**config.mk**
```make
export PLATFORM = ihp-sg13g2
export DESIGN_NAME = icache_controller
export DESIGN_NICKNAME = d
export VERILOG_FILES = /design/src/rtl/icache_controller.sv
export SDC_FILE = /design/constraint.sdc
export NUM_CORES = 1
export LEC_CHECK = 0
export ABC_AREA = 1
export BUFFER_PORTS_ARGS = -buffer_cell sg13g2_buf_2
export CORE_UTILIZATION = 30
export DETAILED_ROUTE_END_ITERATION = 10
export PLACE_DENSITY = 0.43
export SETUP_SLACK_MARGIN = 0.15
export SLEW_MARGIN = 20
export SYNTH_ARGS = -nofsm -noshare
export SYNTH_HDL_FRONTEND = slang
export SYNTH_SLANG_ARGS = --single-unit
```
**constraint.sdc**
```tcl
create_clock -name clock -period 2 [get_ports clock]
set_clock_uncertainty 0.1 [all_clocks]
set_input_delay 0.1 -clock clock [delete_from_list [all_inputs] [get_ports clock]]
set_output_delay 0.1 -clock clock [all_outputs]
set_load 0.02 [all_outputs]
```
**src/rtl/icache_controller.sv**
```systemverilog
// Direct-mapped, read-only instruction cache: 8 blocks of 16 bytes with a 3-bit tag.
// Hits return the word combinationally. A miss stalls the CPU and fills one block from memory.
module icache_controller #(
  parameter int NUM_BLOCKS = 8,
  parameter int MISS_CNT_W = 16
) (
  input  logic                  clock,
  input  logic                  reset,
  input  logic                  cpu_read,
  input  logic [9:0]            cpu_address,
  output logic [31:0]           cpu_instruction,
  output logic                  cpu_busywait,
  output logic                  mem_read,
  output logic [5:0]            mem_address,
  input  logic [127:0]          mem_readdata,
  input  logic                  mem_busywait,
  output logic [MISS_CNT_W-1:0] miss_count
);

  typedef enum logic [1:0] {IDLE, MEM_READ, UPDATE} state_t;

  state_t state, state_next;

  logic [2:0]            tag, index;
  logic [1:0]            word;
  logic                  unused_byte_offset;
  logic [NUM_BLOCKS-1:0] valid;
  logic [2:0]            tag_store  [NUM_BLOCKS];
  logic [127:0]          data_store [NUM_BLOCKS];
  logic [127:0]          blk;
  logic [2:0]            miss_tag, miss_index;
  logic                  first_cycle_p0;
  logic                  hit, start_miss;

  function automatic logic [MISS_CNT_W-1:0] sat_inc(input logic [MISS_CNT_W-1:0] v);
    return (&v) ? v : v + MISS_CNT_W'(1);
  endfunction

  assign tag                = cpu_address[9:7];
  assign index              = cpu_address[6:4];
  assign word               = cpu_address[3:2];
  assign unused_byte_offset = ^cpu_address[1:0];

  assign blk             = data_store[index];
  assign hit             = cpu_read & valid[index] & (tag_store[index] == tag);
  assign cpu_instruction = hit ? blk[{word, 5'b0} +: 32] : 32'h0;
  assign start_miss      = (state == IDLE) & cpu_read & ~hit;

  always_comb begin
    state_next   = state;
    cpu_busywait = 1'b0;
    mem_read     = 1'b0;
    mem_address  = '0;
    case (state)
      IDLE: begin
        cpu_busywait = start_miss;
        if (start_miss) state_next = MEM_READ;
      end
      MEM_READ: begin
        mem_read     = 1'b1;
        mem_address  = {miss_tag, miss_index};
        cpu_busywait = 1'b1;
        // Memory only raises busywait after it has seen mem_read, so a low busywait in the
        // first cycle is stale.
        if (!first_cycle_p0 && !mem_busywait) state_next = UPDATE;
      end
      UPDATE: begin
        cpu_busywait = 1'b1;
        state_next   = IDLE;
      end
      default: state_next = IDLE;
    endcase
  end

  always_ff @(posedge clock) begin
    if (reset) begin
      state          <= IDLE;
      valid          <= '0;
      miss_count     <= '0;
      first_cycle_p0 <= 1'b0;
    end else begin
      state          <= state_next;
      first_cycle_p0 <= start_miss;
      if (start_miss) miss_count <= sat_inc(miss_count);
      if (state == UPDATE) valid[miss_index] <= 1'b1;
    end
  end

  // Miss address capture and block fill.
  always_ff @(posedge clock) begin
    if (start_miss) begin
      miss_tag   <= tag;
      miss_index <= index;
    end
    if (state == UPDATE && !reset) begin
      data_store[miss_index] <= mem_readdata;
      tag_store[miss_index]  <= miss_tag;
    end
  end

endmodule

```
Word level (Yosys, flattened, before mapping)
Memories as Yosys holds them, arrays and structs flattened.
Cells that the tools add are included.
{ "classes": {"n_addsub": 1, "bitwise": 7, "shifts": 1, "n_reduce_logical": 11, "magnitude_cmp": 3, "eq_ne": 5, "mux": 13} }
{ "op_table": {"columns": ["cell", "count"], "rows": [
  ["$shiftx 128x8->32", 1],
  ["$mux 32", 1],
  ["$add 16x1->16 const B", 1],
  ["$reduce_and 16->1", 1],
  ["$lt 3x4->1 const B", 2],
  ["$or 8x8->8", 1],
  ["$mux 6", 1],
  ["$mux 1", 5],
  ["$and 1x1->1", 4],
  ["$mux 2", 2],
  ["$ne 2x2->1 const B", 2],
  ["$pmux 2 s2", 1],
  ["$reduce_and 2->1", 2],
  ["$bmux 1 s3", 1],
  ["$demux 1 s3", 1],
  ["$eq 3x3->1", 1],
  ["$ge 3x1->1 const B", 1],
  ["$logic_and 1x1->1", 3],
  ["$logic_not 1->1", 3],
  ["$eq 2x1->1 const B", 1],
  ["$eq 2x2->1 const B", 1],
  ["$logic_not 2->1", 1],
  ["$not 1->1", 2],
  ["$pmux 1 s2", 1],
  ["$reduce_or 2->1", 1]
]} }
{ "totals": {"word_cells": 49, "n_memories": 2, "out_inout_bits": 56, "reg_bits": 33, "mem_bits_rw": 1048, "input_bits": 142} }
{ "mem_list": {"columns": ["memory", "depth", "width", "read_ports", "rd_clocked_by_memory_dff", "wr", "line_no", "text"], "rows": [
  ["data_store", 8, 128, 1, 0, 1, "29", "logic [127:0] data_store [NUM_BLOCKS];"],
  ["tag_store", 8, 3, 1, 0, 1, "28", "logic [2:0] tag_store [NUM_BLOCKS];"]
]} }

Depth between registers and ports, before layout
Gate-level depths: netlist of run 1.
{ "logic_depth": {"depth_word": 8, "ltp_mapped": 19} }

Worst setup path after synthesis of run 1
Ideal clock, no wire load.
{ "synth_timing": {"path_type": "reg2reg", "startpoint": "reg miss_count[0]", "endpoint": "reg miss_count[9]", "path_stages_with_launch": 15, "arrival_ns": 1.584, "required_time_ns": 1.783, "path_buffers": 3, "synth_period_minus_slack_ns": 1.802, "path_slack_ns": 0.198, "setup_ns": 0.117, "path_cell_list": "dfrbpq_1 > buf_8 > nand2_2 > nor3_2 > nand4_1 > buf_4 > nor3_2 > nand4_1 > nor3_2 > nand3_1 > buf_4 > nand2_2 > inv_8 > nor2_2 > nor2_2"} }
{ "synth_between": {"elab_chain_len": 3, "elab_cells_between_ends": 4, "classes_between": "1 x add/sub; 1 x bitwise; 2 x reduce/logical"} }
{ "synth_lines": {"columns": ["item", "line_no", "text"], "rows": [
  ["from (decl)", "17", "output logic [MISS_CNT_W-1:0] miss_count"],
  ["from (signal assigned)", "84", "if (start_miss) miss_count <= sat_inc(miss_count);"],
  ["parallel branches: the longest is 3 deep, another holds $add 16x1->16", null, null]
]} }
Parallel ways; which one is timed is not known.
A chain may end at the register's enable or synchronous reset.

Worst setup path in the final report of run 1
{ "layout_timing": {"startpoint": "mem tag_store[4][1]", "endpoint": "out cpu_instruction[17]"} }
{ "layout_between": {"elab_chain_len": 4} }
{ "layout_lines": {"columns": ["item", "line_no", "text"], "rows": [
  ["from (decl)", "28", null],
  ["$mem_v2 8x3", null, null],
  ["$eq 3x3->1", "45", "assign hit = cpu_read & valid[index] & (tag_store[index] == tag);"],
  ["$and 1x1->1", "45", null],
  ["$mux 32", "46", "assign cpu_instruction = hit ? blk[{word, 5'b0} +: 32] : 32'h0;"],
  ["to (decl)", "11", "output logic [31:0] cpu_instruction,"]
]} }
Every way passes these cells.

==> results of run 1 <==
==> sequential cells by signal, indices dropped and copies added (netlist names) <==
| register | flops |
|---|---|
| first_cycle_p0 | 1 |
| miss_index | 3 |
| miss_count | 16 |
| miss_tag | 3 |
| data_store | 1024 |
| state | 2 |
| valid | 8 |
| tag_store | 24 |
==> worst paths after layout <==
| path | to | cells past startpoint |
|---|---|---|
| worst max-delay path | cpu_instruction[17] | 16 |
| worst min-delay path | miss_tag[2] | 4 |
| worst max register to register | miss_count[0] | 21 |
| worst min register to register | data_store[1][33] | 2 |
==> cell families after synthesis <==
family                 Yosys count  share of synthesized area [%]
other                            1                        0.00773
XOR/XNOR                        11                          0.170
buffers and inverters          957                           6.65
AND/OR/NAND/NOR               2220                           19.4
multiplexers                     7                          0.135
AO/OA/AOI/OAI                 1774                           17.2
flip-flops                    1081                           56.4
==> cell usage after synthesis, types with 16 or more instances <==
cell	count	area, um^2
a21oi_1	361	3270
nand3b_1	18	229
nand2b_1	418	3790
nor3_1	63	572
nand2_1	1110	8060
inv_1	455	2480
nor2_1	48	348
buf_1	475	3450
buf_2	16	145
o21ai_1	1390	12600
nand3_1	504	4570
and3_1	25	318
dfrbpq_1	1081	53000
==> worst max-delay path: cells and delay by family (launching register included) <==
family / cells / cell delay, ps
AND/OR/NAND/NOR: 7 / 580
buffers and inverters: 7 / 500
flip-flops: 1 / 180
AO/OA/AOI/OAI: 2 / 120
==> layout make-up <==
class                   count  area (um^2)
repair buffers           1359        15300
inverters                 457         2520
fillers                 19681       188000
multi-input cells        4012        34900
flip-flops and latches   1081        53000
tie cells                1081         7850
diodes                      1         5.44
clock buffers             194         8800
clock inverters             1         5.44
==> cell usage in the layout, fill, tap and decap left out <==
master and instances:
nor3_1 56, inv_8 2, nand2b_1 418, and2_1 3, nor2_1 39, a21o_1 8
nand3_1 504, tiehi 1081, nand4_1 10, nor2b_2 1, and3_2 11, buf_1 633
nand3b_1 18, xnor2_1 11, nand2_2 7, and3_1 14, nor3_2 10, buf_16 215
buf_2 346, buf_4 99, a22oi_1 12, nor2b_1 3, inv_1 451, nor2_2 20
buf_8 122, nand2_1 1105, antennanp 1, a21oi_2 7, a21oi_1 354, dfrbpq_1 1075
a221oi_1 3, dlygate4sd3_1 138, o21ai_1 1390, nor4_1 1, mux2_1 7, dfrbpq_2 6
inv_2 5
==> what timing repair did <==
action / in CTS / in global routing
hold endpoints to repair: 1042 / 0
gates resized for setup: 70 / 38
setup endpoints to repair: 49 / 148
setup buffers: 13 / 17
hold buffers: 138 / 0
pin swaps: 11 / 22
==> per-stage QoR <==
stage          std cells  hold WS (ps)
2_1_floorplan       7131          60.1
3_3_place_gp        7816           139
3_5_place_dp        7822           142
4_1_cts             8168          53.8
5_1_grt             8185          68.2
6_report            8186           178
==> per-layer routing <==
layer,GRT usage (%),vias up,wire length (um)
Metal5,0,-,0
Metal4,0.0590,0,3200
Metal3,15.3,421,115000
Metal2,20.4,20806,129000
Metal1,-,24123,-
==> power by group through the flow <==
stage          Sequential (W)  Combinational, W  Clock, W
2_1_floorplan          0.0329           0.00270         0
6_report               0.0329           0.00449    0.0213
5_1_grt                0.0330           0.00510    0.0224
3_5_place_dp           0.0331           0.00428         0
3_3_place_gp           0.0331           0.00424         0
4_1_cts                0.0329           0.00450    0.0216
==> run metrics, run 1 <==
Most common cell on crit path=buf_16; CP peak stage delay=about 180 ps; CP cell instances=nand2b_1, nand3_1, o21ai_1, nand2_1, nand2_2, buf_1, o21ai_1, nor2_2, nand2_2, buf_8, inv_8, buf_16, buf_16, buf_16, and3_2, buf_8; DP Worst Slack=-644 ps; status=finished with violations; Reg power frac=a little under three fifths; Worst Setup Start Kind=flip-flop; Clk pwr share=36.3%; crit path DAT=between 1500 and 2000 ps; Tap Cells=0; Sw Pwr=about 0.010 W; relative slew slack=between 80% and 90%; CTS tree=built; sequential share of the synthesized area=around 56%; vias in the first global route=about 47k; CP max stage cell=dfrbpq_1; routability cong.=0.466; global-route wire length before repair=~360 mm; final core occ=39.3%; post-synthesis cell count=6051; via count=between 40k and 50k; Syn. warnings=1; full die area=about 350000 um^2; largest net degree at the start of global routing=17; final net count=between 8k and 9k; GR Util All Layers=8.85%; Starting Density=between 30% and 40%; critical path start-end classification=flip-flop to output port; worst skew pair latency=between 400 and 500 ps; RR Startpoint=tag_store[3][1]; Synth Register Bits=around 1.1k; WL final=around 250 mm; number of routed nets with antenna violations=0; Root Driver=buf_16; crit path launch=tag_store[4][1]; IO Port Bufs=195; Achievable Freq=0.493 GHz; Final Cell Area=122000 um^2; Pwr Total=0.0587 W; Comb power frac=between 7 and 8%; pins over their fanout limit=1; Required @ worst endpoint=1800 ps; unrepaired setup endpoints after global routing=true; DP HPWL=approximately 190 mm; H-tree level count=5; Synth cell types=30; hold crit path type=input pin to flip-flop; initial antenna violation count=2; Initial DRC Count=1912; Lkg Pwr=~12000 nW; # DRC=0; Clock Sinks=1081; P&R area growth vs syn=30.2%; area post-placement=~110000 um^2; min Tclk post-route=roughly 2000 ps; # rows=between 100 and 150; P_int=about 0.048 W; PD cells=480 nW/um^2; count of final max-slew check failures=0; TritonRoute pass-1 iters=4; Die Y=595 um; Net Sw Frac=between 10% and 20%; Num CTS Buffers=between 150 and 200; Final Hold Fails=0; PnR worst setup slack=-28.7 ps; Clock Path Buffers=4; Top FF cell, synth=dfrbpq_1; grt total ovfl=0; Fin Setup TNS=-240 ps; worst slew pin tran=390 ps; Top Ports=198; Final Setup Violations=18; drt via density=5.54; Reg2Reg Setup Slack=between 200 and 250 ps; share of cells above drive strength 1=approximately a tenth; drt wl/cell=30.3 um; max-cap violations=0; Clock Pin Slew Worst Setup and Hold Paths=~30 ps; Die X=595 um; Max VDD drop=34.7 mV; Synth Cell Area=93900 um^2; failing checks=fanout limit, setup timing; Mapped Avg Cell Area=between 15 and 20 um^2; critical path capture point type=output port; Core Box Area=between 300000 and 400000 um^2; Hold Startpoint=cpu_address[9]; Crit Path Max Fanout=8; post-route clock period utilization=101%
Power figures use the tool's default switching activity.
==> run 2: changes to the inputs <==
--- a/config.mk
+++ b/config.mk
@@ -9,6 +9,7 @@
 export BUFFER_PORTS_ARGS = -buffer_cell sg13g2_buf_2
 export CORE_UTILIZATION = 30
 export DETAILED_ROUTE_END_ITERATION = 10
+export GPL_TIMING_DRIVEN = 0
 export PLACE_DENSITY = 0.43
 export SETUP_SLACK_MARGIN = 0.15
 export SLEW_MARGIN = 20
==> run 2 against run 1 <==
Effect of this change: the flow still finishes with violations (fanout limit, setup timing); first-iteration DRC count grew to 2.8 times the previous value; clock power is 2% higher; non-clock buffer count is 30 lower; total power up 2.9%; largest power group unchanged; highest routed layer is now Metal5.
==> run metrics, run 2 (synthesis gave the netlist of run 1 again) <==
status=finished with violations; failing checks=fanout limit, setup timing; largest net degree at the start of global routing=17 (unchanged); Root Driver=buf_16; max reg flops=1024 (unchanged); Buf+Inv Stages, Crit Path=8 (+1); Reg2Reg Setup Slack=150 ps (-70 ps); DP HPWL=352 mm (+85%); vias in the first global route=50.0k (+6.6%); Lkg Pwr=12300 nW (-1.1%); GR Util All Layers=15.8% (+7.0 points); Final Setup Violations=32 (+14); largest reg by FF count=data_store; Clock Path Buffers=4 (unchanged); Initial DRC Count=5358 (+180%); PD cells=481 nW/um^2 (+0.31%); max-cap violations=0 (unchanged); H-tree level count=5 (unchanged); PnR worst setup slack=-390 ps (-361 ps); Required @ worst endpoint=1800 ps (about the same); most frequent cells in the layout=1390 x o21ai_1, 1097 x nand2_1, 1081 x tiehi; number of routed nets with antenna violations=0 (unchanged); unrepaired setup endpoints after global routing=true; final net count=8289 (-0.36%); area post-placement=107000 um^2 (-3.1%); # rows=147 (unchanged); global-route wire length before repair=565 mm (+57%); count of final max-slew check failures=0 (unchanged); routability cong.=0.535 (+15%); Layout Cells excl Fill=8165 (-0.26%); Max VDD drop=14.5 mV (-58%); TritonRoute pass-1 iters=5 (+1); Die Y=595 um (unchanged); Achievable Freq=0.418 GHz (-15%); CP peak stage delay=520 ps (+340 ps); post-route clock period utilization=119% (+18 points); Crit path max-delay family=simple AND/OR/NAND/NOR gates; Crit Path Max Fanout=8 (unchanged); min Tclk post-route=2390 ps (+361 ps); Final Hold Fails=0 (unchanged); RR Startpoint=miss_count[0]; drt wl/cell=54.6 um (+80%); Clock Sinks=1081 (unchanged); Hold Startpoint=reset; Core Box Area=311000 um^2 (unchanged); placed insts=7763 (-0.75%); Worst Setup Start Kind=input pin; relative slew slack=74.5% (-10 points); final core occ=40.4% (+1.0 points); initial antenna violation count=10 (+8); full die area=353000 um^2 (unchanged); crit path launch=cpu_address[6]; Die X=595 um (unchanged); CTS tree=built; drt via density=6.52 (+18%); critical path capture point type=output port; CP cell instances=buf_8, buf_2, buf_1, buf_1, buf_8, buf_1, buf_2, o21ai_1, nand3_1, nand3_1, nand3_1, and3_2, buf_8; Regs by FF count=data_store: 1024 flops, tag_store: 24 flops, miss_count: 16 flops; share of cells above drive strength 1=15.3% (+4.9 points); Num CTS Buffers=185 (unchanged); pins over their fanout limit=5 (+4); commonest non-fill, non-tap cell in the layout=o21ai_1; via count=53.2k (+17%); WL final=446 mm (+80%); # DRC=0 (unchanged); worst slew pin tran=640 ps (+250 ps); crit path DAT=2190 ps (+360 ps); Clock Pin Slew Worst Setup and Hold Paths=30 ps (about the same); critical path start-end classification=input pin to output port; Starting Density=30.2% (unchanged); hold crit path type=input pin to flip-flop; P&R area growth vs syn=33.6%; CP max stage cell=nand3_1; Final Cell Area=125000 um^2 (+2.6%); IO Port Bufs=189 (-3.1%); worst skew pair latency=450 ps (+20 ps); grt total ovfl=0 (unchanged); Tap Cells=0 (unchanged); Top Ports=198 (unchanged)
-- run 2: repair_timing --
action / 4_1_cts / 5_1_grt
hold buffers: 136 / 0
pin swaps: 97 / 73
gates resized for setup: 1248 / 255
setup buffers: 44 / 17
setup endpoints to repair: 1111 / 946
hold endpoints to repair: 1037 / 0
-- run 2: area by class of cell --
| class | count | area [um^2] |
|---|---|---|
| fill | 19569 | 185000 |
| sequential | 1081 | 53000 |
| multi-input combinational | 4012 | 35200 |
| timing repair buffer | 829 | 12000 |
| clock buffer | 194 | 8800 |
| tie | 1081 | 7850 |
| buffer | 500 | 6030 |
| inverter | 457 | 2570 |
| antenna | 10 | 54.4 |
| clock inverter | 1 | 5.44 |
-- run 2: per-stage QoR --
step / power [W] / TNS [ps] / worst slack, ps / hold slack (ps)
2_1_floorplan: 0.0356 / 0 / 198 / 60.1
3_3_place_gp: 0.0375 / -491780 / -1890 / 135
3_5_place_dp: 0.0379 / -859750 / -2470 / 138
4_1_cts: 0.0600 / -10070 / -365 / 3.95
5_1_grt: 0.0616 / -12570 / -462 / 23.6
6_report: 0.0604 / -7760 / -390 / 138
-- run 2: per-layer routing --
layer	wire length [um]	GRT usage [%]	share of wire [%]	vias up
Metal3	204000	26.7	46	2830
Metal5	11400	1.20	2.5	-
Metal1	-	-	-	24083
Metal2	191000	33.4	43	26009
Metal4	39900	2.57	8.9	305
-- run 2: tightest hold or removal path, cell delays in order --
cell	delay (ps)
buf_1	120
buf_1	270
nor3_2	120
-- run 2: path summary, 6_finish.rpt --
| check | end | cells after the start |
|---|---|---|
| max reg2reg | miss_count[11] | 18 |
| min reg2reg | data_store[2][113] | 2 |
| max | cpu_instruction[20] | 13 |
| min | miss_count[14] | 3 |
-- run 2: power by group --
group,total (W),switching [W],internal (W)
Combinational,0.00571,0.00361,0.00211
Clock,0.0218,0.00764,0.0141
Sequential,0.0329,0.000705,0.0322
Total,0.0604,0.0120,0.0484
==> run 3: changes to the inputs <==
--- a/config.mk
+++ b/config.mk
@@ -8,10 +8,12 @@
 export ABC_AREA = 1
 export BUFFER_PORTS_ARGS = -buffer_cell sg13g2_buf_2
 export CORE_UTILIZATION = 30
+export CTS_CLUSTER_SIZE = 4
 export DETAILED_ROUTE_END_ITERATION = 10
 export GPL_TIMING_DRIVEN = 0
 export PLACE_DENSITY = 0.43
 export SETUP_SLACK_MARGIN = 0.15
+export SKIP_LAST_GASP = 1
 export SLEW_MARGIN = 20
 export SYNTH_ARGS = -nofsm -noshare
 export SYNTH_HDL_FRONTEND = slang
==> run 3 against run 2 <==
Effect of this change: the run still ends with fanout limit, setup timing unresolved; non-clock buffer count up 6; via count up 1.9%; largest cell class unchanged; combinational power about the same; final area up 7.5%.
==> run metrics, run 3 (synthesis gave the netlist of run 1 again) <==
initial antenna violation count=10 (unchanged); Worst Setup Start Kind=input pin; GR Util All Layers=16.0% (+0.17 points); Metal4 wire len=40.5 mm (+1.4%); hold crit path type=input pin to flip-flop; Max VDD drop=36.4 mV (+150%); max-cap violations=0 (unchanged); count of final max-slew check failures=0 (unchanged); commonest non-fill, non-tap cell in the layout=o21ai_1; TritonRoute pass-1 iters=6 (+1); Die X=595 um (unchanged); min Tclk post-route=2430 ps (+36.3 ps); max reg flops=1024 (unchanged); vias in the first global route=51.2k (+2.4%); global-route wire length before repair=572 mm (+1.3%); Metal3 WL=205 mm (+0.40%); Final Setup Violations=32 (unchanged); via count=54.2k (+1.9%); largest net degree at the start of global routing=17 (unchanged); fill cell total of the finished layout=18.9k (-3.3%); worst slew pin tran=623 ps (-17.1 ps); worst skew pair latency=460 ps (about the same); Fin Setup TNS=-8820 ps (-1060 ps); critical path start-end classification=input pin to output port; share of cells above drive strength 1=17.3% (+1.9 points); Metal2 wire length=193 mm (+1.3%); Tap Cells=0 (unchanged); largest reg by FF count=data_store; WL final=451 mm (+1.1%); Clock Path Buffers=4 (unchanged); status=finished with violations; P&R area growth vs syn=43.5%; drt via density=6.47 (-0.77%); number of routed nets with antenna violations=0 (unchanged); Initial DRC Count=5399 (+0.77%); Crit Path Max Fanout=8 (unchanged); Num CTS Buffers=352 (+90%); crit path DAT=2230 ps (+40 ps); most frequent cells in the layout=1390 x o21ai_1, 1100 x nand2_1, 1081 x tiehi; Root Driver=buf_16; Regs by FF count=data_store: 1024 flops, tag_store: 24 flops, miss_count: 16 flops; Top Ports=198 (unchanged); routability cong.=0.535 (unchanged); grt total ovfl=0 (unchanged); Core Box Area=311000 um^2 (unchanged); Die Y=595 um (unchanged); drt wl/cell=53.8 um (-1.5%); PnR worst setup slack=-426 ps (-36.3 ps); Final Hold Fails=0 (unchanged); # DRC=0 (unchanged); post-route clock period utilization=121% (+1.8 points); Starting Density=30.2% (unchanged); critical path capture point type=output port; failing checks=fanout limit, setup timing; relative slew slack=75.1% (+0.68 points); unrepaired setup endpoints after global routing=true; Achievable Freq=0.412 GHz (-1.5%); full die area=353000 um^2 (unchanged); IO Port Bufs=189 (unchanged); final net count=8462 (+2.1%); H-tree level count=6 (+1); PD cells=579 nW/um^2 (+20%); Lkg Pwr=12000 nW (-2.6%); CTS tree=built; Required @ worst endpoint=1800 ps (about the same); # rows=147 (unchanged); Clock Pin Slew Worst Setup and Hold Paths=20 ps (about the same); DP HPWL=352 mm (unchanged); Clock Sinks=1081 (unchanged); pins over their fanout limit=4 (-1); hold slack=119 ps (-18.8 ps)
run 3: path summary, 6_finish.rpt:
path	from	to	slack, ps	cells past startpoint
setup / recovery	cpu_address[6]	cpu_instruction[20]	-430	13
hold / removal	reset	valid[1]	120	3
setup reg to reg	miss_count[0]	miss_count[11]	140	18
hold reg to reg	data_store[6][78]	data_store[6][78]	180	2
run 3: what timing repair did:
action,CTS,global route
hold buffers,136,0
pin swaps,103,44
setup endpoints to repair,1111,977
setup buffers,50,17
hold endpoints to repair,1035,0
resized for setup,1199,298
run 3: report_power, final:
| group | switching [W] | internal, W |
|---|---|---|
| Clock | 0.0106 | 0.0288 |
| Combinational | 0.00361 | 0.00208 |
| Sequential | 0.000708 | 0.0322 |
run 3: metrics by stage:
stage,worst slack (ps),power (W),cells,area [um^2],utilization (%)
final,-426,0.0780,8383,135000,43.4
after global routing,-464,0.0794,8370,135000,43.4
after CTS,-356,0.0775,8348,133000,42.9
after detailed placement,-2470,0.0379,7763,107000,34.3
after global placement,-1890,0.0375,7320,103000,33.3
after floorplan,198,0.0356,7131,102000,-
run 3: critical path, cell delays in order:
cell and delay (ps):
buf_8 70, buf_2 100, buf_1 100, buf_1 150, buf_4 200, buf_1 140, buf_2 180, o21ai_1 120
nand3_1 500, nand3_1 190, nand3_1 100, and3_2 160, buf_8 100
run 3: final cells by class:
class | count | area [um^2] | area share, %
diodes | 18 | 98.0 | 0.0727
plain buffers | 500 | 6050 | 4.49
clock buffers | 397 | 18000 | 13.4
clock inverters | 2 | 12.7 | 0.00942
inverters | 457 | 2560 | 1.90
multi-input cells | 4012 | 35200 | 26.1
flip-flops and latches | 1081 | 53000 | 39.3
tie cells | 1081 | 7850 | 5.82
repair buffers | 835 | 12100 | 8.96
run 3: per-layer routing:
layer,vias up,global-route usage (%),part of all wire [%]
Metal1,24553,-,-
Metal2,26396,33.7,43
Metal3,2949,26.7,45
Metal4,328,2.82,9.0
Metal5,-,1.34,2.8
